<file path="src/rtl/sample_hold_bank.sv">
// Capture bank for a WIDTH-bit input. It keeps a DEPTH-entry shift history and tracks
// occupancy and a wrapping sample counter. Define CHANGE_ONLY_EN to drop repeated samples.
module sample_hold_bank #(
   parameter int WIDTH = 4,
   parameter int DEPTH = 4,
   parameter int CNT_W = 8,
   localparam int SEL_W = $clog2(DEPTH)
) (
   input  logic             clk,
   input  logic             rst_n,
   input  logic [WIDTH-1:0] din,
   input  logic             sample_en,
   input  logic [1:0]       mode,
   input  logic             clr,
   input  logic [SEL_W-1:0] rd_sel,
   output logic [WIDTH-1:0] dout,
   output logic [WIDTH-1:0] hist_out,
   output logic             valid,
   output logic             full,
   output logic [SEL_W:0]   fill_cnt,
   output logic [CNT_W-1:0] sample_cnt
);

   localparam logic [1:0] MODE_TRANS = 2'b00;
   localparam logic [1:0] MODE_LEVEL = 2'b01;
   localparam logic [1:0] MODE_EDGE  = 2'b10;
   localparam logic [SEL_W:0] DEPTH_L = (SEL_W+1)'(DEPTH);

   logic [WIDTH-1:0] hist [DEPTH];
   logic             en_q;
   logic             cap_raw;
   logic             cap;

   always_comb begin
      cap_raw = 1'b0;
      case (mode)
         MODE_TRANS: cap_raw = 1'b1;
         MODE_LEVEL: cap_raw = sample_en;
         MODE_EDGE:  cap_raw = sample_en & ~en_q;
         default:    cap_raw = 1'b0;
      endcase
   end

`ifdef CHANGE_ONLY_EN
   // A repeat of the newest stored value is ignored; an empty bank always accepts.
   assign cap = cap_raw & ~(valid & (din == hist[0]));
`else
   assign cap = cap_raw;
`endif

   always_ff @(posedge clk or negedge rst_n) begin
      if (!rst_n) begin
         for (int i = 0; i < DEPTH; i++) hist[i] <= '0;
         en_q       <= 1'b0;
         valid      <= 1'b0;
         fill_cnt   <= '0;
         sample_cnt <= '0;
      end else begin
         en_q <= sample_en;
         // clr wins over a capture in the same cycle.
         if (clr) begin
            for (int i = 0; i < DEPTH; i++) hist[i] <= '0;
            valid      <= 1'b0;
            fill_cnt   <= '0;
            sample_cnt <= '0;
         end else if (cap) begin
            hist[0] <= din;
            for (int i = 1; i < DEPTH; i++) hist[i] <= hist[i-1];
            valid      <= 1'b1;
            sample_cnt <= sample_cnt + CNT_W'(1);
            if (fill_cnt != DEPTH_L) fill_cnt <= fill_cnt + 1'b1;
         end
      end
   end

   assign dout = hist[0];
   assign full = (fill_cnt == DEPTH_L);

   always_comb begin
      hist_out = '0;
      if (({1'b0, rd_sel} < fill_cnt) && (int'(rd_sel) < DEPTH)) hist_out = hist[rd_sel];
   end

endmodule
</file>
<file path="config.mk">
export PLATFORM = ihp-sg13g2
export DESIGN_NAME = sample_hold_bank
export DESIGN_NICKNAME = d
export VERILOG_FILES = /design/src/rtl/sample_hold_bank.sv
export SDC_FILE = /design/constraint.sdc
export NUM_CORES = 1
export LEC_CHECK = 0
export BUFFER_PORTS_ARGS = -buffer_cell sg13g2_buf_2
export CORE_AREA = 18 18 94 97
export DETAILED_ROUTE_END_ITERATION = 12
export DIE_AREA = 0 0 112 115
export GPL_ROUTABILITY_DRIVEN = 0
export PLACE_DENSITY_LB_ADDON = 0.12
export SYNTH_ARGS = -nofsm -noshare
export SYNTH_HDL_FRONTEND = slang
export SYNTH_SLANG_ARGS = --single-unit
</file>
<file path="constraint.sdc">
create_clock -name clk -period 0.9 [get_ports clk]
set_input_delay 0.135 -clock clk [delete_from_list [all_inputs] [get_ports clk]]
set_output_delay 0.135 -clock clk [all_outputs]
set_load 0.02 [all_outputs]
</file>
<file path="ihp-sg13g2_excerpts/config.mk">
# From ihp-sg13g2/config.mk (excerpt)
# The design's config.mk overrides what is set with ?=.
export DONT_USE_CELLS += \
sg13g2_lgcp_1 \
sg13g2_sighold \
sg13g2_slgcp_1 \
sg13g2_dfrbp_2
export IO_PLACER_V ?= Metal2
export IO_PLACER_H ?= Metal3
export MIN_ROUTING_LAYER    ?= Metal2
export MAX_ROUTING_LAYER    ?= Metal5
</file>
<file path="ihp-sg13g2_excerpts/tech.lef">
# From ihp-sg13g2/lef/sg13g2_tech.lef (excerpt)
LAYER Metal2
  TYPE ROUTING ;
  DIRECTION VERTICAL ;
  PITCH 0.48 ;
  WIDTH 0.20 ;
END Metal2
LAYER Metal3
  TYPE ROUTING ;
  DIRECTION HORIZONTAL ;
  PITCH 0.42 ;
  WIDTH 0.20 ;
END Metal3
LAYER Metal4
  TYPE ROUTING ;
  DIRECTION VERTICAL ;
  PITCH 0.48 ;
  WIDTH 0.20 ;
END Metal4
LAYER Metal5
  TYPE ROUTING ;
  DIRECTION HORIZONTAL ;
  PITCH 0.42 ;
  WIDTH 0.20 ;
END Metal5
# From ihp-sg13g2/lef/sg13g2_stdcell.lef (excerpt)
SITE CoreSite
  CLASS CORE ;
  SIZE 0.48 BY 3.78 ;
END CoreSite
</file>
<file path="ihp-sg13g2_excerpts/setRC.tcl">
# From ihp-sg13g2/setRC.tcl (excerpt)
# Resistance in kohm and capacitance in pF, per um of wire. Final timing uses extracted values instead.
set_layer_rc -layer Metal2 -resistance 2.53519E-03 -capacitance 1.69121E-04
set_layer_rc -layer Metal3 -resistance 1.54329E-03 -capacitance 1.82832E-04
set_layer_rc -layer Metal4 -resistance 6.31424E-04 -capacitance 1.66454E-04
set_layer_rc -layer Metal5 -resistance 6.84051E-04 -capacitance 8.57431E-05
set_wire_rc -signal -resistance 2.07259E-03 -capacitance 1.73072E-04
set_wire_rc -clock -resistance 2.48603E-03 -capacitance 1.44812E-04
</file>
<file path="ihp-sg13g2_excerpts/cells.lib">
/* An excerpt, not the whole library; the values are those that the flow read. It holds, for a
   selection of cell families, the type with the most total area after synthesis of run 1. It also
   covers part of the worst setup path after layout of run 1. Delay tables are given for some arcs
   of that path. Other cells, attributes and tables are omitted. */
/* ihp-sg13g2/lib/sg13g2_stdcell_typ_1p20V_25C.lib */
library (sg13g2_stdcell_typ_1p20V_25C) {
  delay_model : table_lookup;
  capacitive_load_unit (1,pf);
  leakage_power_unit : "1pW";
  time_unit : "1ns";
  voltage_unit : "1V";
  input_threshold_pct_fall : 50;
  input_threshold_pct_rise : 50;
  nom_temperature : 25;
  nom_voltage : 1.2;
  output_threshold_pct_fall : 50;
  output_threshold_pct_rise : 50;
  slew_lower_threshold_pct_fall : 20;
  slew_lower_threshold_pct_rise : 20;
  slew_upper_threshold_pct_fall : 80;
  slew_upper_threshold_pct_rise : 80;
  operating_conditions (sg13g2_stdcell_typ_1p20V_25C) {
    process : 1;
    temperature : 25;
    voltage : 1.2;
  }
  lu_table_template (TIMING_DELAY_7x7ds1) {
    variable_1 : input_net_transition;
    variable_2 : total_output_net_capacitance;
  }
  cell (sg13g2_a21oi_1) {
    area : 9.072;
    cell_leakage_power : 114.477;
    pin (Y) {
      direction : "output";
      function : "!((A1*A2)+B1)";
      max_capacitance : 0.3;
    }
    pin (A1) {
      direction : "input";
      capacitance : 0.00301392;
    }
    pin (A2) {
      direction : "input";
      capacitance : 0.00304949;
    }
    pin (B1) {
      direction : "input";
      capacitance : 0.00287829;
    }
  }
  cell (sg13g2_a21oi_2) {
    area : 14.5152;
    pin (Y) {
      direction : "output";
      function : "!((A1*A2)+B1)";
      max_capacitance : 0.6;
      timing () {
        related_pin : "A1";
        timing_sense : negative_unate;
        timing_type : combinational;
        cell_fall (TIMING_DELAY_7x7ds1) {
          index_1 ("0.0186, 0.0966, 0.174, 0.3294, 0.6408, 1.263, 2.5074");
          index_2 ("0.001, 0.0468, 0.078, 0.1296, 0.216, 0.36, 0.6");
          values ( \
            "0.0360945, 0.133629, 0.197825, 0.303535, 0.480483, 0.774502, 1.26474", \
            "0.0637239, 0.17566, 0.240317, 0.346135, 0.522742, 0.817585, 1.30751", \
            "0.0806653, 0.212489, 0.280869, 0.38807, 0.564745, 0.85905, 1.34941", \
            "0.103948, 0.270867, 0.350547, 0.467041, 0.647822, 0.942339, 1.43191", \
            "0.136403, 0.357858, 0.45845, 0.598073, 0.801582, 1.10925, 1.60085", \
            "0.179835, 0.48178, 0.614215, 0.795996, 1.04603, 1.40259, 1.93011", \
            "0.237309, 0.647697, 0.831107, 1.07427, 1.40553, 1.85557, 2.48591" \
          );
        }
      }
    }
    pin (A1) {
      direction : "input";
      capacitance : 0.00581304;
    }
    pin (A2) {
      direction : "input";
      capacitance : 0.00608028;
    }
    pin (B1) {
      direction : "input";
      capacitance : 0.00564011;
    }
  }
  cell (sg13g2_buf_2) {
    area : 9.072;
    pin (X) {
      direction : "output";
      function : "A";
      max_capacitance : 0.6;
      timing () {
        related_pin : "A";
        timing_sense : positive_unate;
        timing_type : combinational;
        cell_rise (TIMING_DELAY_7x7ds1) {
          index_1 ("0.0186, 0.0966, 0.174, 0.3294, 0.6408, 1.263, 2.5074");
          index_2 ("0.001, 0.0468, 0.078, 0.1296, 0.216, 0.36, 0.6");
          values ( \
            "0.0560683, 0.126202, 0.169967, 0.241918, 0.362315, 0.562233, 0.895548", \
            "0.0935084, 0.164723, 0.20844, 0.280341, 0.400506, 0.601202, 0.934418", \
            "0.117733, 0.190429, 0.234213, 0.306203, 0.42641, 0.626761, 0.960431", \
            "0.152792, 0.229717, 0.272788, 0.344359, 0.46425, 0.664215, 0.997503", \
            "0.200937, 0.287749, 0.330368, 0.401223, 0.520785, 0.719891, 1.05289", \
            "0.26609, 0.368462, 0.411913, 0.48229, 0.601108, 0.800279, 1.13212", \
            "0.354724, 0.48041, 0.528316, 0.600564, 0.719995, 0.917843, 1.24889" \
          );
        }
      }
    }
    pin (A) {
      direction : "input";
      capacitance : 0.00261926;
    }
  }
  cell (sg13g2_dfrbpq_1) {
    area : 48.9888;
    cell_leakage_power : 510.516;
    pin (Q) {
      direction : "output";
      function : "IQ";
      max_capacitance : 0.3;
    }
    pin (CLK) {
      direction : "input";
      capacitance : 0.00276968;
    }
    pin (D) {
      direction : "input";
      capacitance : 0.00141962;
    }
    pin (RESET_B) {
      direction : "input";
      capacitance : 0.00508666;
    }
    ff (IQ,IQN) {
      clear : "RESET_B'";
      clocked_on : "CLK";
      next_state : "D";
    }
  }
  cell (sg13g2_mux4_1) {
    area : 38.1024;
    cell_leakage_power : 464.975;
    pin (X) {
      direction : "output";
      function : "(A0*(!S0*!S1))+(A1*(S0*!S1))+(A2*(!S0*S1))+(A3*(S0*S1))";
      max_capacitance : 0.3;
    }
    pin (A0) {
      direction : "input";
      capacitance : 0.0027824;
    }
    pin (A1) {
      direction : "input";
      capacitance : 0.00275974;
    }
    pin (A2) {
      direction : "input";
      capacitance : 0.00278105;
    }
    pin (A3) {
      direction : "input";
      capacitance : 0.00284281;
    }
    pin (S0) {
      direction : "input";
      capacitance : 0.00824878;
    }
    pin (S1) {
      direction : "input";
      capacitance : 0.00501805;
    }
  }
  cell (sg13g2_nand2b_1) {
    area : 9.072;
    cell_leakage_power : 128.618;
    pin (Y) {
      direction : "output";
      function : "!(!A_N*B)";
      max_capacitance : 0.3;
    }
    pin (A_N) {
      direction : "input";
      capacitance : 0.00224218;
    }
    pin (B) {
      direction : "input";
      capacitance : 0.00302537;
    }
  }
  cell (sg13g2_nor2b_1) {
    area : 9.072;
    cell_leakage_power : 130.258;
    pin (Y) {
      direction : "output";
      function : "!(A+!B_N)";
      max_capacitance : 0.3;
    }
    pin (A) {
      direction : "input";
      capacitance : 0.00292348;
    }
    pin (B_N) {
      direction : "input";
      capacitance : 0.00226593;
    }
  }
}
</file>
## Use of the excerpt's cells after synthesis of run 1

Instances and area:

| cell | number | area (um2) |
|---|---|---|
| dfrbpq_1 | 29 | 1420.7 |
| a21oi_1 | 25 | 226.8 |
| nand2b_1 | 18 | 163.3 |
| mux4_1 | 4 | 152.4 |
| nor2b_1 | 7 | 63.5 |
| buf_2 | 5 | 45.4 |
| other types (16) | 68 | 635.0 |
| all cells | 156 | 2707.0 |

## Slew, load and delay along the final worst setup path of run 1

Extracted parasitics: loads include the wires, and delays are computed at the effective capacitance, not at the whole load.

- Path type: register to output
- Launch clock arrival: 0.2220 ns

Arc by arc:

| cell | pins | edge in and out | wire delay to the input (ns) | input slew (ns) | load (pF) | arc delay (ns) | arrival at the output (ns) |
|---|---|---|---|---|---|---|---|
| dfrbpq_2 | CLK->Q | rise->rise | 0.0000 | 0.0361 | 0.0073 | 0.1857 | 0.4077 |
| nand2b_1 | B->Y | rise->fall | 0.0001 | 0.0300 | 0.0093 | 0.0770 | 0.4847 |
| o21ai_1 | A2->Y | fall->rise | 0.0001 | 0.0659 | 0.0068 | 0.1184 | 0.6032 |
| a21oi_2 | A1->Y | rise->fall | 0.0000 | 0.1050 | 0.0163 | 0.1036 | 0.7069 |
| nor2b_1 | A->Y | fall->rise | 0.0002 | 0.0756 | 0.0058 | 0.0822 | 0.7892 |
| buf_2 | A->X | rise->rise | 0.0000 | 0.0731 | 0.0242 | 0.1179 | 0.9072 |

- Arrival time: 0.9075 ns
- Required time: 0.7650 ns
- Slack: -0.1425 ns

==> flow_metrics.py, run 1 <==
metrics = {
    "outcome": {
        "status": "finished, violations left",
        "violations": "negative setup slack",
    },
    "global_route": {
        "grt_max_degree": 9,
        "gr-usage-metal2": 0.1658,
        "grt_pass1_vias": 1304,
        "antenna_found_initial": 0,
        "overflow": 0,
        "grt.metal4_usage": 0,
        "grt-busiest-layer": "Metal2",
        "grt.total_usage": 0.06090,
        "grt_pass1_wl_um": 8244,
        "use_metal3": 0.08886,
    },
    "setup_path": {
        "start_kind": "register",
        "arrival_ns": 0.91,
        "cp.required_ns": 0.76,
        "critPathKind": "register to output port",
        "end_kind": "output port",
        "cp_max_fo": 4,
    },
    "power_and_ir_drop": {
        "swShare": 0.1787,
        "vdd_drop_max_mv": 6.324,
        "netSwitchingPower_w": 0.0005205,
        "power_frac_comb": 0.112,
        "power_density_nw_per_um2": 828.4,
        "pwr-share-clk": 0.265,
        "pwr-share-seq": 0.623,
        "power.internal_w": 0.002392,
        "cellLeakagePower_nw": 161.0,
    },
    "die": {
        "fp.dieW_um": 112,
        "start_util": 0.4752,
        "nWellTaps": 0,
        "pin_count": 33,
        "fp.dieH_um": 115,
        "num_rows": 20,
        "die-area_um2": 12880,
        "core_area_um2": 5697,
    },
    "cts": {
        "clock_latency_ns": 0.22,
        "cts_tree": "done",
        "ctsHtreeMaxLevel": 3,
        "clock_sinks": 29,
        "clkTransAtPathRegs_ns": 0.04,
        "clockRootBuffer": "buf_4",
        "max-clock-path-buffers": 2,
        "cts_inserted_buffers": 9,
    },
    "synthesis": {
        "synth_area_um2": 2707,
        "seq_area_frac_synth": 0.5248,
        "synth_cells": 156,
        "synth_comb_area_leader": "simple AND/OR/NAND/NOR gates",
        "synth-compound-area-share": 0.1112,
        "synthXorXnorAreaFrac": 0.005362,
        "synth_nets": 168,
        "synth_seq_cells": 29,
        "synth.area.top_cells": "dfrbpq_1, a21oi_1, nand2b_1",
        "synth_mux_area_frac": 0.07641,
        "syn-mean-instance-area_um2": 17.35,
        "netlist_top_cells_count": "dfrbpq_1, a21oi_1, nand2_1",
        "yosysTopAreaCellShare": 0.5248,
        "yosysMostFrequentCell": "dfrbpq_1",
        "yosysTopAreaCell": "dfrbpq_1",
        "ys_warn_count": 1,
        "synth-simple-area-share": 0.2198,
        "synth_flop_cell": "dfrbpq_1",
        "synth_cell_types": 22,
    },
    "final_layout": {
        "nets": 232,
        "design_area_um2": 3516,
        "drive_above_1_share": 0.3200,
        "syn2layout_area_growth_pct": 29.89,
        "layout.cells.non_filler": 225,
        "diodes": 0,
    },
    "route": {
        "drc_errors": 0,
        "wl_metal2_um": 2995,
        "ant_nets": 0,
        "wl_metal4_um": 23,
        "via_count": 1251,
        "wl_um": 5276,
        "first_pass_iters": 4,
        "drt_iter0_drc": 78,
        "wl_per_cell_um": 23.45,
        "vias_per_cell": 5.560,
        "wl_metal3_um": 2257,
    },
    "timing": {
        "fin_ws_ns": -0.1425,
        "min_period_ns": 1.042,
        "tightest_slew_ns": 0.2467,
        "drv_fanout": 0,
        "hold_violations": 0,
        "skew_ns": 0.004089,
        "rsz0062_at_grt": "true",
        "hold_slack_ns": 0.08759,
        "maxSlewHeadroom": 0.9016,
        "max_freq_mhz": 959.2,
        "report.final.slew_viol_count": 0,
        "final-setup-viol-count": 5,
        "final_min_period_over_clock_period": 1.158,
    },
    "place": {
        "placed_cell_area_um2": 3114,
        "placed_cells": 202,
        "io_buffers": 32,
        "hpwl_um": 3907,
    },
    "hold_path": {
        "holdCritPathClass": "primary input to register",
    },
    "flow_run": {
        "cap_viol_max_count": 0,
    },
}
[final cells by class]
type	count	area, um2
Fill cell	292	2181
Sequential cell	29	1430
Multi-Input combinational cell	105	1138
Timing Repair Buffer	67	727.6
Clock buffer	13	159.7
Inverter	8	45.36
Clock inverter	3	16.33
[path summary, 6_finish.rpt]
check,to,start,depth (start not counted),slack (ns)
min in group asynchronous,hist[1]$_DFFE_PN0P_,rst_n,1,0.14
min,dout[3]$_DFFE_PN0P_,din[3],3,0.09
min reg2reg,hist[1]$_DFFE_PN0P_,hist[1]$_DFFE_PN0P_,2,0.30
max,hist_out[0],fill_cnt[0]$_DFFE_PN0P_,5,-0.14
max in group asynchronous,sample_cnt[1]$_DFFE_PN0P_,rst_n,2,0.44
max reg2reg,sample_cnt[5]$_DFFE_PN0P_,sample_cnt[2]$_DFFE_PN0P_,5,0.03
[sequential cells by signal, summed over array words and instances (netlist names)]
signal	flops
fill_cnt	3
dout	4
hist	12
valid	1
sample_cnt	8
en_q	1
[critical path: stages, from the launching register on]
cell and delay [ns]:
dfrbpq_2 0.19, nand2b_1 0.08, o21ai_1 0.12, a21oi_2 0.10
nor2b_1 0.08, buf_2 0.12
[power by group through the flow]
stage	Sequential, W	Combinational (W)	Clock [W]
2_1_floorplan	0.00185	0.000145	0
3_3_place_gp	0.00183	0.000258	0
3_5_place_dp	0.00183	0.000266	0
4_1_cts	0.00181	0.000274	0.000782
5_1_grt	0.00181	0.000354	0.000845
6_report	0.00181	0.000326	0.000773
[routing by layer]
layer	up-vias	part of all wire
Metal4	0	0.0044
Metal3	8	0.43
Metal1	684	-
Metal5	-	0
Metal2	559	0.57
[logic make-up (layout without fill, tap and decap cells)]
group           count (synthesis)  in the layout
compound gates                 33             33
flops                          29             29
xor+xnor                        1              1
buf+inv                        22             91
simple gates                   64             64
mux                             7              7
[placed cells by master (no fill, tap or decap), types with 2 or more instances in the layout]
cell type	instances
a21oi_1	22
a21oi_2	3
buf_1	23
buf_2	35
buf_4	12
buf_8	9
dfrbpq_1	24
dfrbpq_2	5
inv_1	10
mux2_1	3
mux4_1	4
nand2_1	20
nand2b_1	18
nor2_1	5
nor2b_1	7
nor3_2	2
o21ai_1	7
or3_1	5
or3_2	2
[through the flow]
stage	TNS (ns)	util	worst slack, ns	power [W]
after floorplan	-0.08376	-	-0.07280	0.001991
after global placement	-0.6569	0.5465	-0.05099	0.002089
after detailed placement	-1.003	0.5465	-0.07851	0.002098
after CTS	-0.5287	0.5831	-0.1306	0.002869
after global routing	-1.125	0.6172	-0.1968	0.003013
final	-0.6022	0.6172	-0.1425	0.002913
[repair_timing]
action / 4_1_cts / 5_1_grt
setup buffers: 1 / 5
hold buffers: 1 / 0
hold endpoints to repair: 1 / 0
gates resized for setup: 3 / 25
endpoints found under the setup margin: 6 / 24
pin swaps: 0 / 3
(Power assumes the default switching activity.)
==> run 2, diff against run 1 <==
Settings changed: CORE_AREA 18 18 94 97 to 18 18 87 90, DIE_AREA 0 0 112 115 to 0 0 105 108, PLACE_DENSITY_LB_ADDON 0.12 to 0.3.
Clock period 0.9 ns to 1.2 ns, I/O delays scaled along.
==> run 2 against run 1 <==
Compared with the run above:
- the flow now finishes without violations
- count of clock-buffer cells in the layout decreased by 4
- clock skew increased by 0.0020 ns
- sequential cell count unchanged
- sequential share of layout area increased by 4.5 points
- first-iteration DRC count decreased by 24%
- die area decreased by 12%
- final cell count decreased by 9.8%
- highest routed layer unchanged
==> flow_metrics.py, run 2 (same netlist as run 1, synthesis figures left out) <==
metrics = {
    "outcome": {
        "status": "complete, no violations",
    },
    "power_and_ir_drop": {
        "netSwitchingPower_w": 0.0003296,
        "cellLeakagePower_nw": 109.0,
        "swShare": 0.1718,
        "power.internal_w": 0.001589,
        "p_total_w": 0.001918,
        "pwr-share-clk": 0.190,
        "vdd_drop_max_mv": 5.750,
        "power_frac_comb": 0.101,
        "power_density_nw_per_um2": 608.7,
        "pwr-share-seq": 0.709,
    },
    "global_route": {
        "grt-busiest-layer": "Metal2",
        "grt_pass1_vias": 1210,
        "antenna_found_initial": 0,
        "grt.metal4_usage": 0,
        "overflow": 0,
        "grt.total_usage": 0.06128,
        "gr-usage-metal2": 0.1624,
        "grt_pass1_wl_um": 7552,
        "grt_max_degree": 9,
        "use_metal3": 0.09011,
    },
    "place": {
        "io_buffers": 32,
        "hpwl_um": 3504,
        "placed_cells": 190,
    },
    "flow_run": {
        "cap_viol_max_count": 0,
    },
    "setup_path": {
        "reg2reg_from": "en_q$_DFF_PN0_",
        "end_kind": "output port",
        "crit_chain": "nand2b_1, o21ai_1, a21oi_2, nor2b_1, buf_2",
        "arrival_ns": 1.01,
        "cp.required_ns": 1.02,
        "cp_top_family": "compound AO/OA/AOI/OAI gates",
        "ff2ff_setup_slack_ns": 0.24,
        "max_stage_delay_ns": 0.21,
        "r2r-end": "dout[3]$_DFFE_PN0P_",
        "crit_buf_inv": 1,
        "cp_max_fo": 5,
        "reg2reg_depth": 7,
        "slowest_stage": "dfrbpq_2",
        "start_kind": "register",
        "critPathKind": "register to output port",
    },
    "route": {
        "drt_iter0_drc": 59,
        "wl_um": 4719,
        "first_pass_iters": 4,
        "ant_nets": 0,
        "via_count": 1207,
        "wl_per_cell_um": 23.25,
        "drc_errors": 0,
        "vias_per_cell": 5.946,
    },
    "final_layout": {
        "diodes": 0,
        "largest_register_ffs": 12,
        "nets": 214,
        "final_common_cell": "buf_2",
        "mostFrequentLayoutCells": "buf_2, dfrbpq_1, a21oi_1, nand2_1, nand2b_1",
        "top_register": "hist",
        "layout.cells.non_filler": 203,
        "drive_above_1_share": 0.2562,
        "syn2layout_area_growth_pct": 16.42,
    },
    "timing": {
        "report.final.slew_viol_count": 0,
        "rsz0062_at_grt": "true",
        "hold_violations": 0,
        "min_period_ns": 1.186,
        "final_min_period_over_clock_period": 0.9884,
        "fin_tns_setup_ns": 0,
        "skew_ns": 0.006089,
        "drv_fanout": 0,
        "maxSlewHeadroom": 0.9027,
        "max_freq_mhz": 843.1,
        "tightest_slew_ns": 0.2439,
        "final-setup-viol-count": 0,
    },
    "cts": {
        "max-clock-path-buffers": 2,
        "ctsHtreeMaxLevel": 3,
        "clkTransAtPathRegs_ns": 0.05,
        "ctsHoldBuffers": 0,
        "cts_inserted_buffers": 9,
        "cts_tree": "done",
        "clockRootBuffer": "buf_2",
        "clock_sinks": 29,
        "clock_latency_ns": 0.22,
    },
    "hold_path": {
        "hp-start": "sample_en",
        "holdCritPathClass": "primary input to register",
        "min_path_cells": 1,
        "min_to": "en_q$_DFF_PN0_",
    },
    "die": {
        "num_rows": 18,
        "core_area_um2": 4670,
        "pin_count": 33,
        "fp.dieW_um": 105,
        "start_util": 0.5796,
        "nWellTaps": 0,
        "die-area_um2": 11340,
        "fp.dieH_um": 108,
    },
}
==> run 2: cell types whose count changed in the layout (fill, tap and decap cells not counted), sizes merged <==
cell         delta
dlygate4sd3     -1
buf            -21
==> run 2: layer usage <==
layer	share of wire	routed length (um)
Metal4	0.013	59
Metal2	0.57	2700
Metal3	0.42	1959
Metal5	0	0
==> run 2: worst max-delay path by stage <==
stage / start / endpoint / slack [ns] / cells after the start
final: fill_cnt[0]$_DFFE_PN0P_ / hist_out[2] / 0.01 / 5
after global routing: fill_cnt[0]$_DFFE_PN0P_ / hist_out[2] / -0.08 / 5
after CTS: fill_cnt[0]$_DFFE_PN0P_ / hist_out[2] / 0.006 / 5
after detailed placement: sample_en / hist[11]$_DFFE_PN0P_ / 0.12 / 8
after global placement: sample_en / hist[8]$_DFFE_PN0P_ / 0.15 / 8
after floorplan: sample_cnt[2]$_DFFE_PN0P_ / sample_cnt[7]$_DFFE_PN0P_ / 0.19 / 3
==> run 2: worst reg2reg max path, stage by stage (launching register included) <==
cell	delay, ns
dfrbpq_1	0.18
inv_1	0.03
a22oi_1	0.11
buf_8	0.12
buf_8	0.08
buf_1	0.14
nand2b_1	0.12
a21oi_1	0.06
==> run 2: power groups by stage <==
stage	Sequential (W)	Clock [W]	Combinational, W
4_1_cts	0.00136	0.000376	0.000191
5_1_grt	0.00136	0.000418	0.000210
3_5_place_dp	0.00138	0	0.000189
2_1_floorplan	0.00138	0	0.000109
6_report	0.00136	0.000364	0.000193
3_3_place_gp	0.00138	0	0.000183
==> run 2: stage by stage <==
step	area (um2)	setup WS, ns	utilization	hold WS, ns
2_1_floorplan	2707	0.1929	-	0.2122
3_3_place_gp	3039	0.1545	0.6507	0.2804
3_5_place_dp	3039	0.1179	0.6507	0.2833
4_1_cts	3143	0.006035	0.6729	0.03520
5_1_grt	3152	-0.08068	0.6748	0.02074
6_report	3152	0.01391	0.6748	0.05052
==> run 2: what timing repair did <==
| action | in CTS | in global routing |
|---|---|---|
| hold endpoints to repair | 0 | 0 |
| pin swaps | 0 | 2 |
| gates cloned | 0 | 0 |
| resized for setup | 1 | 1 |
| setup buffers | 0 | 1 |
| setup endpoints to repair | 2 | 4 |
==> run 2: layout make-up <==
class	count	area, um2
inverter	8	43.55
fill	243	1519
sequential	29	1422
clock inverter	3	16.33
clock buffer	9	81.65
multi-input combinational	105	1123
timing repair buffer	49	464.5
==> run 3, diff against run 2 <==
Settings changed: RECOVER_POWER from default to 100.
==> run 3 against run 2 <==
Compared with the run above:
- utilization down 0.47 points
- final area down 0.69%
- clock skew about the same
- die area unchanged
==> flow_metrics.py, run 3 (same netlist as run 1, synthesis figures left out) <==
metrics = {
    "die": {
        "fp.dieH_um": 108,
        "die-area_um2": 11340,
        "core_area_um2": 4670,
        "num_rows": 18,
        "pin_count": 33,
        "nWellTaps": 0,
        "start_util": 0.5796,
        "fp.dieW_um": 105,
    },
    "place": {
        "pre_cts_ws_ns": 0.1179,
        "io_buffers": 32,
        "hpwl_um": 3504,
    },
    "timing": {
        "rsz0062_at_grt": "true",
        "max_freq_mhz": 849.1,
        "min_period_ns": 1.178,
        "skew_ns": 0.006018,
        "hold_violations": 0,
        "tightest_slew_ns": 0.2411,
        "maxSlewHeadroom": 0.9038,
        "final-setup-viol-count": 0,
        "final_min_period_over_clock_period": 0.9815,
        "hold_slack_ns": 0.05382,
        "report.final.slew_viol_count": 0,
        "drv_fanout": 0,
        "fin_ws_ns": 0.02224,
    },
    "cts": {
        "clkTransAtPathRegs_ns": 0.05,
        "cts_inserted_buffers": 9,
        "ctsHtreeMaxLevel": 3,
        "clockRootBuffer": "buf_2",
        "max-clock-path-buffers": 2,
        "clock_sinks": 29,
        "ctsHoldBuffers": 0,
        "clock_latency_ns": 0.23,
        "cts_tree": "done",
    },
    "flow_run": {
        "cap_viol_max_count": 0,
    },
    "setup_path": {
        "arrival_ns": 1.00,
        "cp_max_fo": 5,
        "end_kind": "output port",
        "start_kind": "register",
        "critPathKind": "register to output port",
        "cp.required_ns": 1.02,
        "reg2reg_depth": 7,
    },
    "hold_path": {
        "min_path_cells": 1,
        "holdCritPathClass": "primary input to register",
    },
    "final_layout": {
        "post-route-util": 0.6702,
        "mostFrequentLayoutCells": "buf_2, dfrbpq_1, a21oi_1, nand2_1, nand2b_1",
        "final_common_cell": "buf_2",
        "diodes": 0,
        "largest_register_ffs": 12,
        "top_register": "hist",
        "nets": 214,
        "drive_above_1_share": 0.2365,
        "syn2layout_area_growth_pct": 15.62,
    },
    "route": {
        "vias_per_cell": 6.015,
        "drt_iter0_drc": 54,
        "first_pass_iters": 4,
        "ant_nets": 0,
        "via_count": 1221,
        "wl_per_cell_um": 23.19,
        "wl_um": 4707,
        "drc_errors": 0,
    },
    "power_and_ir_drop": {
        "vdd_drop_max_mv": 5.752,
        "cellLeakagePower_nw": 109.0,
        "p_total_w": 0.001913,
        "power_density_nw_per_um2": 611.1,
    },
    "global_route": {
        "grt.total_usage": 0.06128,
        "grt_pass1_vias": 1210,
        "antenna_found_initial": 0,
        "grt_max_degree": 9,
        "grt_pass1_wl_um": 7552,
        "overflow": 0,
    },
    "outcome": {
        "status": "complete, no violations",
    },
}
## run 3: area by class of cell
class                   instances  area [um2]
clock buffers                   9       81.65
flip-flops and latches         29        1422
clock inverters                 3       16.33
multi-input cells             105        1123
fillers                       246        1540
repair buffers                 49       442.7
inverters                       8       43.55
## run 3: where the power goes
group / total, W / internal [W] / switching (W)
clock: 0.000365 / 0.000154 / 0.000211
sequential: 0.00136 / 0.00134 / 0.0000196
combinational: 0.000187 / 0.0000884 / 0.0000988
total: 0.00191 / 0.00158 / 0.000329
## run 3: timing repair
action / in CTS / in global routing
pin swaps: 0 / 2
gates resized for setup: 1 / 1
endpoints found under the setup margin: 2 / 4
setup buffers: 0 / 1
## run 3: path summary, 6_finish.rpt
kind | slack, ns | start | endpoint
setup reg to reg | 0.11 | en_q$_DFF_PN0_ | dout[3]$_DFFE_PN0P_
setup / recovery | 0.02 | fill_cnt[0]$_DFFE_PN0P_ | hist_out[2]
hold / removal | 0.05 | sample_en | en_q$_DFF_PN0_
min in group asynchronous | 0.29 | rst_n | dout[2]$_DFFE_PN0P_
max in group asynchronous | 0.59 | rst_n | hist[3]$_DFFE_PN0P_
hold reg to reg | 0.30 | hist[0]$_DFFE_PN0P_ | hist[0]$_DFFE_PN0P_
## run 3: layer usage
layer,GRT usage,vias up,wire length [um]
Metal1,-,639,-
Metal2,0.1624,564,2666
Metal3,0.09011,18,1956
Metal4,0,0,84
Metal5,0,-,0
## run 3: critical path: stages, from the launching register on
cell,delay (ns)
dfrbpq_2,0.21
nand2b_1,0.08
o21ai_1,0.15
a21oi_2,0.13
nor2b_1,0.09
buf_2,0.12
## run 3: metrics by stage
| step | cells | cell area, um2 | setup TNS [ns] |
|---|---|---|---|
| floorplan | 156 | 2707 | 0 |
| global placement | 190 | 3039 | 0 |
| detailed placement | 190 | 3039 | 0 |
| CTS | 202 | 3143 | 0 |
| global route | 203 | 3130 | -0.2416 |
| finish | 203 | 3130 | 0 |
